===== config.mk =====
export PLATFORM = ihp-sg13g2
export DESIGN_NAME = div_iter
export DESIGN_NICKNAME = d
export VERILOG_FILES = /design/src/rtl/div_iter.sv
export SDC_FILE = /design/constraint.sdc
export NUM_CORES = 1
export LEC_CHECK = 0
export ABC_AREA = 1
export BUFFER_PORTS_ARGS = -buffer_cell sg13g2_buf_2
export CORE_ASPECT_RATIO = 1.1
export CORE_MARGIN = 18
export CORE_UTILIZATION = 25
export CTS_CLUSTER_DIAMETER = 30
export DETAILED_ROUTE_END_ITERATION = 8
export GPL_TIMING_DRIVEN = 0
export PLACE_DENSITY = 0.5
export RECOVER_POWER = 50
export SKIP_CTS_REPAIR_TIMING = 1
export SYNTH_ARGS = -nofsm -noshare
export SYNTH_HDL_FRONTEND = slang
export SYNTH_SLANG_ARGS = --single-unit

===== constraint.sdc =====
create_clock -name clk -period 4.9 [get_ports clk]
set_clock_uncertainty 0.1 [all_clocks]
set_input_delay 0.49 -clock clk [delete_from_list [all_inputs] [get_ports clk]]
set_output_delay 0.49 -clock clk [all_outputs]
set_load 0.02 [all_outputs]

===== src/rtl/div_iter.sv =====
// Iterative radix-2 restoring divider (DIV/DIVU), one quotient bit per cycle.
// Optional early exit for zero divisor or |divisor| > |dividend| under `DIV_FAST_PATH_EN.
module div_iter #(
    parameter int WIDTH = 32
) (
    input  logic             clk,
    input  logic             rst,
    input  logic             start,
    input  logic             sign,
    input  logic [WIDTH-1:0] dividend,
    input  logic [WIDTH-1:0] divisor,
    input  logic             flush,
    input  logic             ack,
    output logic             busy,
    output logic             out_valid,
    output logic [WIDTH-1:0] quotient,
    output logic [WIDTH-1:0] remainder,
    output logic             div_zero,
    output logic             stall_req
);

    localparam int CNT_W = (WIDTH > 1) ? $clog2(WIDTH) : 1;

    typedef enum logic [1:0] {
        S_IDLE,
        S_CALC,
        S_DONE
    } state_t;

    state_t             state_q, state_d;
    logic [CNT_W-1:0]   cnt_q, cnt_d;
    logic [WIDTH-1:0]   prem_q, prem_d;
    logic [WIDTH-1:0]   dvd_q, dvd_d;
    logic [WIDTH-1:0]   dvs_q, dvs_d;
    logic               neg_quo_q, neg_quo_d;
    logic               neg_rem_q, neg_rem_d;
    logic               zero_q, zero_d;
    logic [WIDTH-1:0]   quo_q, quo_d;
    logic [WIDTH-1:0]   rem_q, rem_d;
    logic               divz_q, divz_d;

    logic [WIDTH-1:0]   a_mag, b_mag;
    logic [WIDTH:0]     shifted, trial;
    logic               q_bit;
    logic [WIDTH-1:0]   iter_rem, iter_quo;

    function automatic logic [WIDTH-1:0] mag(input logic [WIDTH-1:0] x, input logic s);
        return (s && x[WIDTH-1]) ? -x : x;
    endfunction

    function automatic logic [WIDTH-1:0] cond_neg(input logic [WIDTH-1:0] x, input logic n);
        return n ? -x : x;
    endfunction

    assign a_mag = mag(dividend, sign);
    assign b_mag = mag(divisor, sign);

    // One restoring step: shift in the next dividend bit, trial-subtract, restore on borrow.
    assign shifted  = {prem_q, dvd_q[WIDTH-1]};
    assign trial    = shifted - {1'b0, dvs_q};
    assign q_bit    = ~trial[WIDTH];
    assign iter_rem = q_bit ? trial[WIDTH-1:0] : shifted[WIDTH-1:0];
    assign iter_quo = {dvd_q[WIDTH-2:0], q_bit};

    always_comb begin
        state_d   = state_q;
        cnt_d     = cnt_q;
        prem_d    = prem_q;
        dvd_d     = dvd_q;
        dvs_d     = dvs_q;
        neg_quo_d = neg_quo_q;
        neg_rem_d = neg_rem_q;
        zero_d    = zero_q;
        quo_d     = quo_q;
        rem_d     = rem_q;
        divz_d    = divz_q;

        if (flush) begin
            state_d = S_IDLE;
        end else begin
            case (state_q)
                S_IDLE: begin
                    if (start) begin
                        state_d   = S_CALC;
                        cnt_d     = '0;
                        prem_d    = '0;
                        dvd_d     = a_mag;
                        dvs_d     = b_mag;
                        neg_quo_d = sign & (dividend[WIDTH-1] ^ divisor[WIDTH-1]);
                        neg_rem_d = sign & dividend[WIDTH-1];
                        zero_d    = (divisor == '0);
`ifdef DIV_FAST_PATH_EN
                        if ((divisor == '0) || (b_mag > a_mag)) begin
                            state_d = S_DONE;
                            quo_d   = (divisor == '0) ? '1 : '0;
                            rem_d   = dividend;
                            divz_d  = (divisor == '0);
                        end
`endif
                    end
                end
                S_CALC: begin
                    prem_d = iter_rem;
                    dvd_d  = iter_quo;
                    cnt_d  = cnt_q + 1'b1;
                    if (cnt_q == CNT_W'(WIDTH - 1)) begin
                        // Last bit: apply sign fixup so results are registered on entering DONE.
                        state_d = S_DONE;
                        quo_d   = cond_neg(iter_quo, neg_quo_q & ~zero_q);
                        rem_d   = cond_neg(iter_rem, neg_rem_q);
                        divz_d  = zero_q;
                    end
                end
                S_DONE: begin
                    if (ack) begin
                        state_d = S_IDLE;
                    end
                end
                default: state_d = S_IDLE;
            endcase
        end
    end

    always_ff @(posedge clk) begin
        if (rst) begin
            state_q <= S_IDLE;
            cnt_q   <= '0;
            quo_q   <= '0;
            rem_q   <= '0;
            divz_q  <= 1'b0;
        end else begin
            state_q <= state_d;
            cnt_q   <= cnt_d;
            quo_q   <= quo_d;
            rem_q   <= rem_d;
            divz_q  <= divz_d;
        end
    end

    always_ff @(posedge clk) begin
        prem_q    <= prem_d;
        dvd_q     <= dvd_d;
        dvs_q     <= dvs_d;
        neg_quo_q <= neg_quo_d;
        neg_rem_q <= neg_rem_d;
        zero_q    <= zero_d;
    end

    assign busy      = (state_q == S_CALC);
    assign out_valid = (state_q == S_DONE);
    assign quotient  = quo_q;
    assign remainder = rem_q;
    assign div_zero  = divz_q;
    assign stall_req = (start && (state_q == S_IDLE)) || busy;

endmodule


After elaboration in Yosys (flattened, before gate mapping):

Index checks and enable logic that the tools add are counted.

* register bits after elaboration: 171
* input port bits: 70
* word-level logic and storage cells: 57
* output and inout port bits: 68

* bitwise gates (word level): 7
* eq/ne operators: 6
* reduce and logical (&&, ||, !) cells: 12
* multiplexer cells: 15
* add/subtract/negate cells: 6

Operators with widths (number)
* $mux 32: 7
* $neg 32->32: 4
* $pmux 32 s2: 2
* $sub 33x32->33: 1
* $logic_not 32->1: 1
* $reduce_and 3->1: 4
* $pmux 5 s2: 1
* $mux 2: 3
* $pmux 2 s3: 1
* $add 5x1->5 const B: 1
* $eq 5x5->1 const B: 1
* $mux 5: 1
* $ne 2x2->1 const B: 2
* $and 1x1->1: 3
* $logic_and 1x1->1: 3
* $not 1->1: 3
* $eq 2x1->1 const B: 1
* $eq 2x2->1 const B: 1
* $logic_not 2->1: 1
* $ne 2x1->1 const B: 1
* $reduce_bool 2->1: 1
* $reduce_or 2->1: 1
* $logic_or 1x1->1: 1
* $xor 1x1->1: 1

Logic depth before layout (Yosys ltp):

Gate-level depths: netlist (run 1).

* word-level depth: 4
* mapped depth: 43
* mapped depth without buffers: 42

Worst setup path after synthesis (run 1):

OpenSTA, ideal clock, no wires.

* path type: register -> register
* start: reg dvs_q[0]
* end: reg rem_q[31], in the netlist remainder[31]
* setup time: 0.118 ns
* buffers on the path: 3
* period minus slack after synthesis: 3.811 ns
* setup slack: 1.089 ns
* stages on the path, launching flop included: 43
* arrival: 3.593 ns
* cell sequence: dfrbpq_1 inv_4 nor2_2 o21ai_1 nand2_2 nand2_2 nand3_1 nand2_2 nand3_1 nand2_2 nand3_1 nand2_2 nand3_1 nand2_2 nand3_1 nand2_2 nand3_1 nand2_2 [7 not listed] nand3_1 nand2_2 buf_8 o21ai_1 buf_2 nand4_1 nor3_2 nand4_1 nor3_2 nand4_1 nor3_2 nand4_1 nand2_2 buf_8 nand3_1 nand2b_2 nor2b_2 nor2b_2

* word-level cells in the longest chain between the ends: 4

RTL lines
* from (decl): line 34 `logic [WIDTH-1:0] dvs_q, dvs_d;`
* from (signal assigned): line 143 `dvs_q <= dvs_d;`
* $sub 33x32->33 (*): line 60 `assign trial = shifted - {1'b0, dvs_q};`
* $mux 32 (*): line 62 `assign iter_rem = q_bit ? trial[WIDTH-1:0] : shifted[WIDTH-1:0];`
* $neg 32->32: line 52 `return n ? -x : x;`
* $mux 32 (*): line 52
* to (signal assigned): line 135 `rem_q <= rem_d;`
* to (decl): line 39 `logic [WIDTH-1:0] rem_q, rem_d;`

Every way passes the cells marked *; elsewhere a longest branch is shown, timed or not.
A chain may end at the register's enable or synchronous reset.

Worst setup path in the final report (run 1):

* start: reg dvs_q[1]
* end: reg rem_q[28], in the netlist remainder[28]

Same word-level chain as after synthesis.

==> results by group, run 1 <==
Outcome
  • Status: finished, violations left
  • Violated checks: max-fanout violations

Global routing
  • Remaining global-route overflow: 0
  • Gr usage total: 0.0673
  • Grt Metal3 use: 0.112
  • Number of global-route vias before repair: between 10k and 15k
  • Metal2 Resource Use GR: 0.160
  • Largest net degree at the start of global routing: 17
  • Metal4 Usage GRT: 0.00200
  • GR peak layer: Metal2
  • First-pass GRT wire length: slightly below 80,000 um
  • Initial antenna violation count: 0

Route
  • Post-Route WL: between 50,000 and 60,000 um
  • Vias: 10.6k
  • Drt pass-1 iters: 4
  • 1st-iter DRT viols: 420
  • Routed Antenna Nets: 0
  • Via density: roughly 5.4
  • Residual DRC count: 0
  • WL/cell: 26.8 um

Layout
  • Layout overhead on the synthesized area: 27.7%
  • Multi-input logic area: slightly above 0.01 mm2
  • Number of fill cells in the layout: between 5k and 6k
  • Reg area: about 0.0084 mm2
  • Layout Nets: approximately 2k
  • Fraction of layout cells with a size suffix above 1: 0.0892
  • Layout Cells excl Fill: 1,951
  • Antenna diodes: 0

Logic synthesis
  • Yosys top cell area share: 0.420
  • Top FF cell, synth: dfrbpq_1
  • Synthesized instance count: about 1.5k
  • Mapped cell area: 0.0199 mm2
  • Yosys warning count: 1
  • Post-synth top cells: o21ai_1 (228), nand2_1 (182), dfrbpq_1 (171)
  • Seq/Total Area, Yosys: 0.420
  • Most common cell in the netlist: o21ai_1
  • Yosys cell types: 33
  • Top cells by area, synth: dfrbpq_1 (42%), o21ai_1 (10%), a21oi_1 (7.6%)
  • Leading area contributor after synthesis: dfrbpq_1
  • Flops & latches, synth: approximately 170
  • Syn_area_per_cell: between 10 and 15 um2

CTS
  • Num CTS Buffers: 49
  • Worst-Skew Late Latency: about 0.3 ns
  • Htree depth: 5
  • Clock Path Buffers: 3
  • Clock transition at path regs: 0.02 ns
  • CTS sink count: between 150 and 200
  • Root Driver: buf_16
  • CTS tree: done

Setup path
  • Slowest cell delay on critical path: between 0.2 and 0.25 ns
  • Crit path required time: roughly 5 ns
  • Endpoint class of the critical path: flop
  • Worst path slowest cell: nor3_2
  • Reg2reg start: dvs_q[1]$_DFFE_PP_
  • Critical Path AT: about 4.7 ns
  • Family with the most delay on the worst path: simple AND/OR/NAND/NOR gates
  • Crit path from: dvs_q[1]$_DFFE_PP_
  • Most frequent CP cell: nand2_2
  • Max FO, Critical Path: 5
  • Setup crit start kind: flop
  • Sum of buffers and inverters on the critical path: 6
  • CP Class: reg -> reg

Floorplanning
  • Vert. Die Dim: between 300 and 400 um
  • Core area: 0.0793 mm2
  • Die ar.: 0.101 mm2
  • # IOs: 138
  • Die width: 305 um
  • Row count: 78
  • Starting density of the core: 0.251
  • Tapcell Cnt: 0

Min path
  • Hold Crit Start: prem_q[14]$_SDFFCE_PN0P_
  • Worst hold path type: reg -> reg

STA
  • Setup TNS Final: 0 ns
  • Final Setup Violations: 0
  • Highest clock rate: approximately 220 MHz
  • RSZ-0062 raised after global routing: yes
  • Period Utilization, post-route: 0.947
  • Pins over their fanout limit: 1
  • Worst slew margin: 0.849
  • Max-slew violations: 0
  • Worst hold slack: ~0.19 ns
  • Fin. Hold Viols: 0
  • Least-Margin Pin Slew: ~0.38 ns
  • Shortest period the worst path allows: ~4.6 ns

Job
  • MaxCap Viol Count: 0

Placement
  • Final HPWL DP: approximately 43,000 um
  • Placed cell count: approximately 1.8k
  • Gpl congestion: between 0.4 and 0.5
  • PortBufs: 136

Power
  • Leakage power: approximately 3.5 uW
  • Pwr/cell area: approximately 180 mW/mm2
  • Worst VDD drop: between 0.006 and 0.007 V
cell type report:
class | instances | share of cell area
tie cells | 171 | 0.0488
repair buffers | 248 | 0.0785
plain buffers | 68 | 0.0208
clock buffers | 49 | 0.0874
flip-flops and latches | 171 | 0.330
multi-input cells | 1062 | 0.396
clock inverters | 11 | 0.00235
inverters | 171 | 0.0369
registers in the layout, summed over array words and instances, names as in the netlist:
register   flops
remainder     32
neg_rem_q      1
neg_quo_q      1
prem_q        32
zero_q         1
dvs_q         32
cnt_q          5
div_zero       1
dvd_q         32
quotient      32
state_q        2
logic make-up (layout without fill, tap and decap cells):
logic type | Yosys count | in the layout | synth area share
and+or+nand+nor | 501 | 501 | 0.206
AOI/OAI and AO/OA | 418 | 418 | 0.194
buffers and inverters | 240 | 547 | 0.0748
DFF | 171 | 171 | 0.420
xor gates and xnor gates | 143 | 143 | 0.104
other | 1 | 171 | 0.000364
metrics by stage:
stage          cell area [um2]  setup WS, ns  power [uW]  utilization
6_report                 25400         0.260        4650        0.321
5_1_grt                  25400        -0.131        4830        0.321
4_1_cts                  25200        -0.208        4660        0.318
3_5_place_dp             22900        -0.199        2610        0.289
3_3_place_gp             22400         0.216        2590        0.283
2_1_floorplan            21200          1.09        2440            -
path summary, 6_finish.rpt:
kind,cells past startpoint,endpoint,slack [ns]
max reg2reg,45,remainder[28]$_SDFFE_PP0P_,0.26
min reg2reg,2,prem_q[14]$_SDFFCE_PN0P_,0.19
max,45,remainder[28]$_SDFFE_PP0P_,0.26
min,2,prem_q[14]$_SDFFCE_PN0P_,0.19
where the power goes:
| group | switching (uW) | internal, uW |
|---|---|---|
| Sequential | 53.0 | 2010 |
| Combinational | 343 | 220 |
| Clock | 569 | 1450 |
| Total | 965 | 3690 |
cell usage in the layout, fill, tap and decap left out, types with 25 or more instances in the layout:
cell type	Yosys	routed
a21oi_1	168	168
buf_1	65	239
buf_16	0	50
buf_2	1	71
dfrbpq_1	171	168
inv_1	169	180
nand2_1	182	177
nand2_2	20	25
nand3_1	39	39
nor2_1	154	154
o21ai_1	228	228
tiehi	1	171
xnor2_1	104	104
xor2_1	39	39
layer usage:
layer   wire length [um]  part of all wire
Metal4               962             0.018
Metal3             23600              0.45
Metal5                 0                 0
Metal2             27600              0.53
worst min-delay path: stages, from the launching register on:
cell and delay, ns:
dfrbpq_1 0.17, nand2_1 0.04, o21ai_1 0.04
No activity file was read; power rests on OpenSTA's default activity.
==> run 2, diff against run 1 <==
--- a/config.mk
+++ b/config.mk
@@ -9,11 +9,11 @@
 export BUFFER_PORTS_ARGS = -buffer_cell sg13g2_buf_2
 export CORE_ASPECT_RATIO = 1.1
 export CORE_MARGIN = 18
-export CORE_UTILIZATION = 25
+export CORE_UTILIZATION = 33
 export CTS_CLUSTER_DIAMETER = 30
 export DETAILED_ROUTE_END_ITERATION = 8
 export GPL_TIMING_DRIVEN = 0
-export PLACE_DENSITY = 0.5
+export PLACE_DENSITY = 0.49
 export RECOVER_POWER = 50
 export SKIP_CTS_REPAIR_TIMING = 1
 export SYNTH_ARGS = -nofsm -noshare
==> run 2 against run 1 <==
  * Largest cell class unchanged
  * Via count is 0.94% lower
  * Cell area decreased by 3.2%
  * Sequential power barely moved
  * Largest power group unchanged
  * The run still ends with max-fanout violations unresolved
  * Clock-buffer cell count unchanged
==> results by group, run 2 (synthesis gave the netlist of run 1 again) <==
Outcome
  • Status: finished, violations left
  • Violated checks: max-fanout violations

Route
  • Vias: about 11k
  • Via density: ~5.4
  • Post-Route WL: about 50,000 um
  • 1st-iter DRT viols: between 300 and 400
  • Routed Metal3 length: around 21,000 um
  • Routed Antenna Nets: 0
  • Drt pass-1 iters: 4
  • Metal2 Wirelength: 27,500 um
  • WL Metal4: 755 um
  • Residual DRC count: 0
  • WL/cell: 25.5 um

Setup path
  • Slowest cell delay on critical path: approximately 0.20 ns
  • Reg2reg path depth: 47
  • CP Class: reg -> reg
  • Crit. path cell count: 47
  • Family with the most delay on the worst path: simple AND/OR/NAND/NOR gates
  • R2r setup slk: approximately 0.32 ns
  • Crit path from: dvs_q[0]$_DFFE_PP_
  • FF-to-FF End: remainder[29]$_SDFFE_PP0P_
  • Max FO, Critical Path: 8
  • Setup crit start kind: flop
  • Sum of buffers and inverters on the critical path: 9
  • Reg2reg start: dvs_q[0]$_DFFE_PP_
  • Most frequent CP cell: nand2_2
  • Crit path required time: between 5 and 6 ns
  • Worst path slowest cell: dfrbpq_1
  • Critical Path AT: 4.74 ns
  • Endpoint class of the critical path: flop
  • Crit path capture: remainder[29]$_SDFFE_PP0P_

Power
  • Pwr/cell area: 166 mW/mm2
  • Worst VDD drop: roughly 0.005 V
  • Register share of total power: 0.503
  • P_int: about 3200 uW
  • Switching portion of total power: 0.216
  • Leakage power: between 2 and 2.5 uW
  • Comb pwr share: 0.138
  • Clock share of power: 0.359
  • Psw: approximately 900 uW

Global routing
  • Remaining global-route overflow: 0
  • Largest net degree at the start of global routing: 17
  • Gr usage total: 0.0815
  • First-pass GRT wire length: ~74,000 um
  • Initial antenna violation count: 0
  • Number of global-route vias before repair: ~11k

STA
  • RSZ-0062 raised after global routing: yes
  • Final Worst Setup Slack: around 0.32 ns
  • Least-Margin Pin Slew: approximately 0.39 ns
  • Max-slew violations: 0
  • Setup TNS Final: 0 ns
  • Worst slew margin: 0.845
  • Pins over their fanout limit: 1
  • Final Setup Violations: 0
  • Shortest period the worst path allows: around 4.6 ns
  • Highest clock rate: approximately 220 MHz
  • Fin. Hold Viols: 0
  • Period Utilization, post-route: 0.934

CTS
  • Num CTS Buffers: 49
  • Htree depth: 5
  • CTS tree: done
  • Clock transition at path regs: around 0.030 ns
  • Worst-Skew Late Latency: roughly 0.38 ns
  • Clock Path Buffers: 3
  • CTS sink count: around 170
  • Root Driver: buf_8

Floorplanning
  • Die width: about 270 um
  • Die ar.: roughly 0.079 mm2
  • Starting density of the core: 0.337
  • Vert. Die Dim: 294 um
  • # IOs: between 100 and 150
  • Core area: just under 0.06 mm2
  • Row count: between 60 and 70
  • Tapcell Cnt: 0

Placement
  • PortBufs: about 140
  • Gpl congestion: 0.491
  • Placed cell count: about 1.8k
  • Dpl ws: -0.191 ns
  • Final HPWL DP: approximately 40,000 um

Min path
  • Worst hold path type: reg -> reg

Layout
  • Fraction of layout cells with a size suffix above 1: 0.0906
  • Layout Nets: between 2k and 2.5k
  • Antenna diodes: 0
  • Layout overhead on the synthesized area: 23.6%
  • Layout Cells excl Fill: around 2k
  • Number of fill cells in the layout: about 3.9k
  • Most frequent cells in the layout: o21ai_1 (228), buf_1 (226), inv_1 (180)
  • Most common cell after layout, fill and taps aside: o21ai_1

Job
  • MaxCap Viol Count: 0
[run 2: how the worst min path moves through the flow]
stage,startpoint,endpoint,slack [ns],depth (start not counted)
global placement,prem_q[21]$_SDFFCE_PN0P_,prem_q[21]$_SDFFCE_PN0P_,0.18,2
CTS,prem_q[25]$_SDFFCE_PN0P_,prem_q[25]$_SDFFCE_PN0P_,0.19,2
finish,prem_q[25]$_SDFFCE_PN0P_,prem_q[25]$_SDFFCE_PN0P_,0.19,2
detailed placement,prem_q[25]$_SDFFCE_PN0P_,prem_q[25]$_SDFFCE_PN0P_,0.18,2
floorplan,prem_q[14]$_SDFFCE_PN0P_,prem_q[14]$_SDFFCE_PN0P_,0.17,2
global route,start,state_q[0]$_SDFFE_PP0P_,0.20,3
[run 2: area by class of cell]
class	count	area (um2)	area share
timing repair buffer	239	1900	0.0770
buffer	69	552	0.0224
sequential	171	8380	0.340
tie	171	1240	0.0504
multi-input combinational	1062	10100	0.408
clock inverter	11	59.9	0.00243
clock buffer	49	1500	0.0611
inverter	171	938	0.0381
[run 2: power by group through the flow]
| stage | Combinational (uW) | Sequential, uW | Clock (uW) |
|---|---|---|---|
| after floorplan | 383 | 2060 | 0 |
| after global placement | 513 | 2070 | 0 |
| after detailed placement | 534 | 2080 | 0 |
| after CTS | 537 | 2060 | 1490 |
| after global routing | 634 | 2070 | 1560 |
| final | 565 | 2060 | 1470 |
[run 2: worst min-delay path, stage by stage, from the launching register on]
cell	delay, ns
dfrbpq_1	0.17
nand2_1	0.04
o21ai_1	0.04
[run 2: per-layer routing]
layer   share of wire  GRT usage  up-vias
Metal3           0.43      0.128      128
Metal4          0.015   0.000980        0
Metal1              -          -     5691
Metal5              0          0        -
Metal2           0.55      0.204     4698
[run 2: metrics by stage]
step                      hold slack [ns]  power, uW  area (um2)   util
after detailed placement            0.183       2610       22900  0.387
after global placement              0.180       2590       22400  0.378
after global routing                0.196       4260       24600  0.416
after CTS                           0.194       4080       24500  0.413
after floorplan                     0.168       2440       21200      -
final                               0.189       4090       24600  0.416
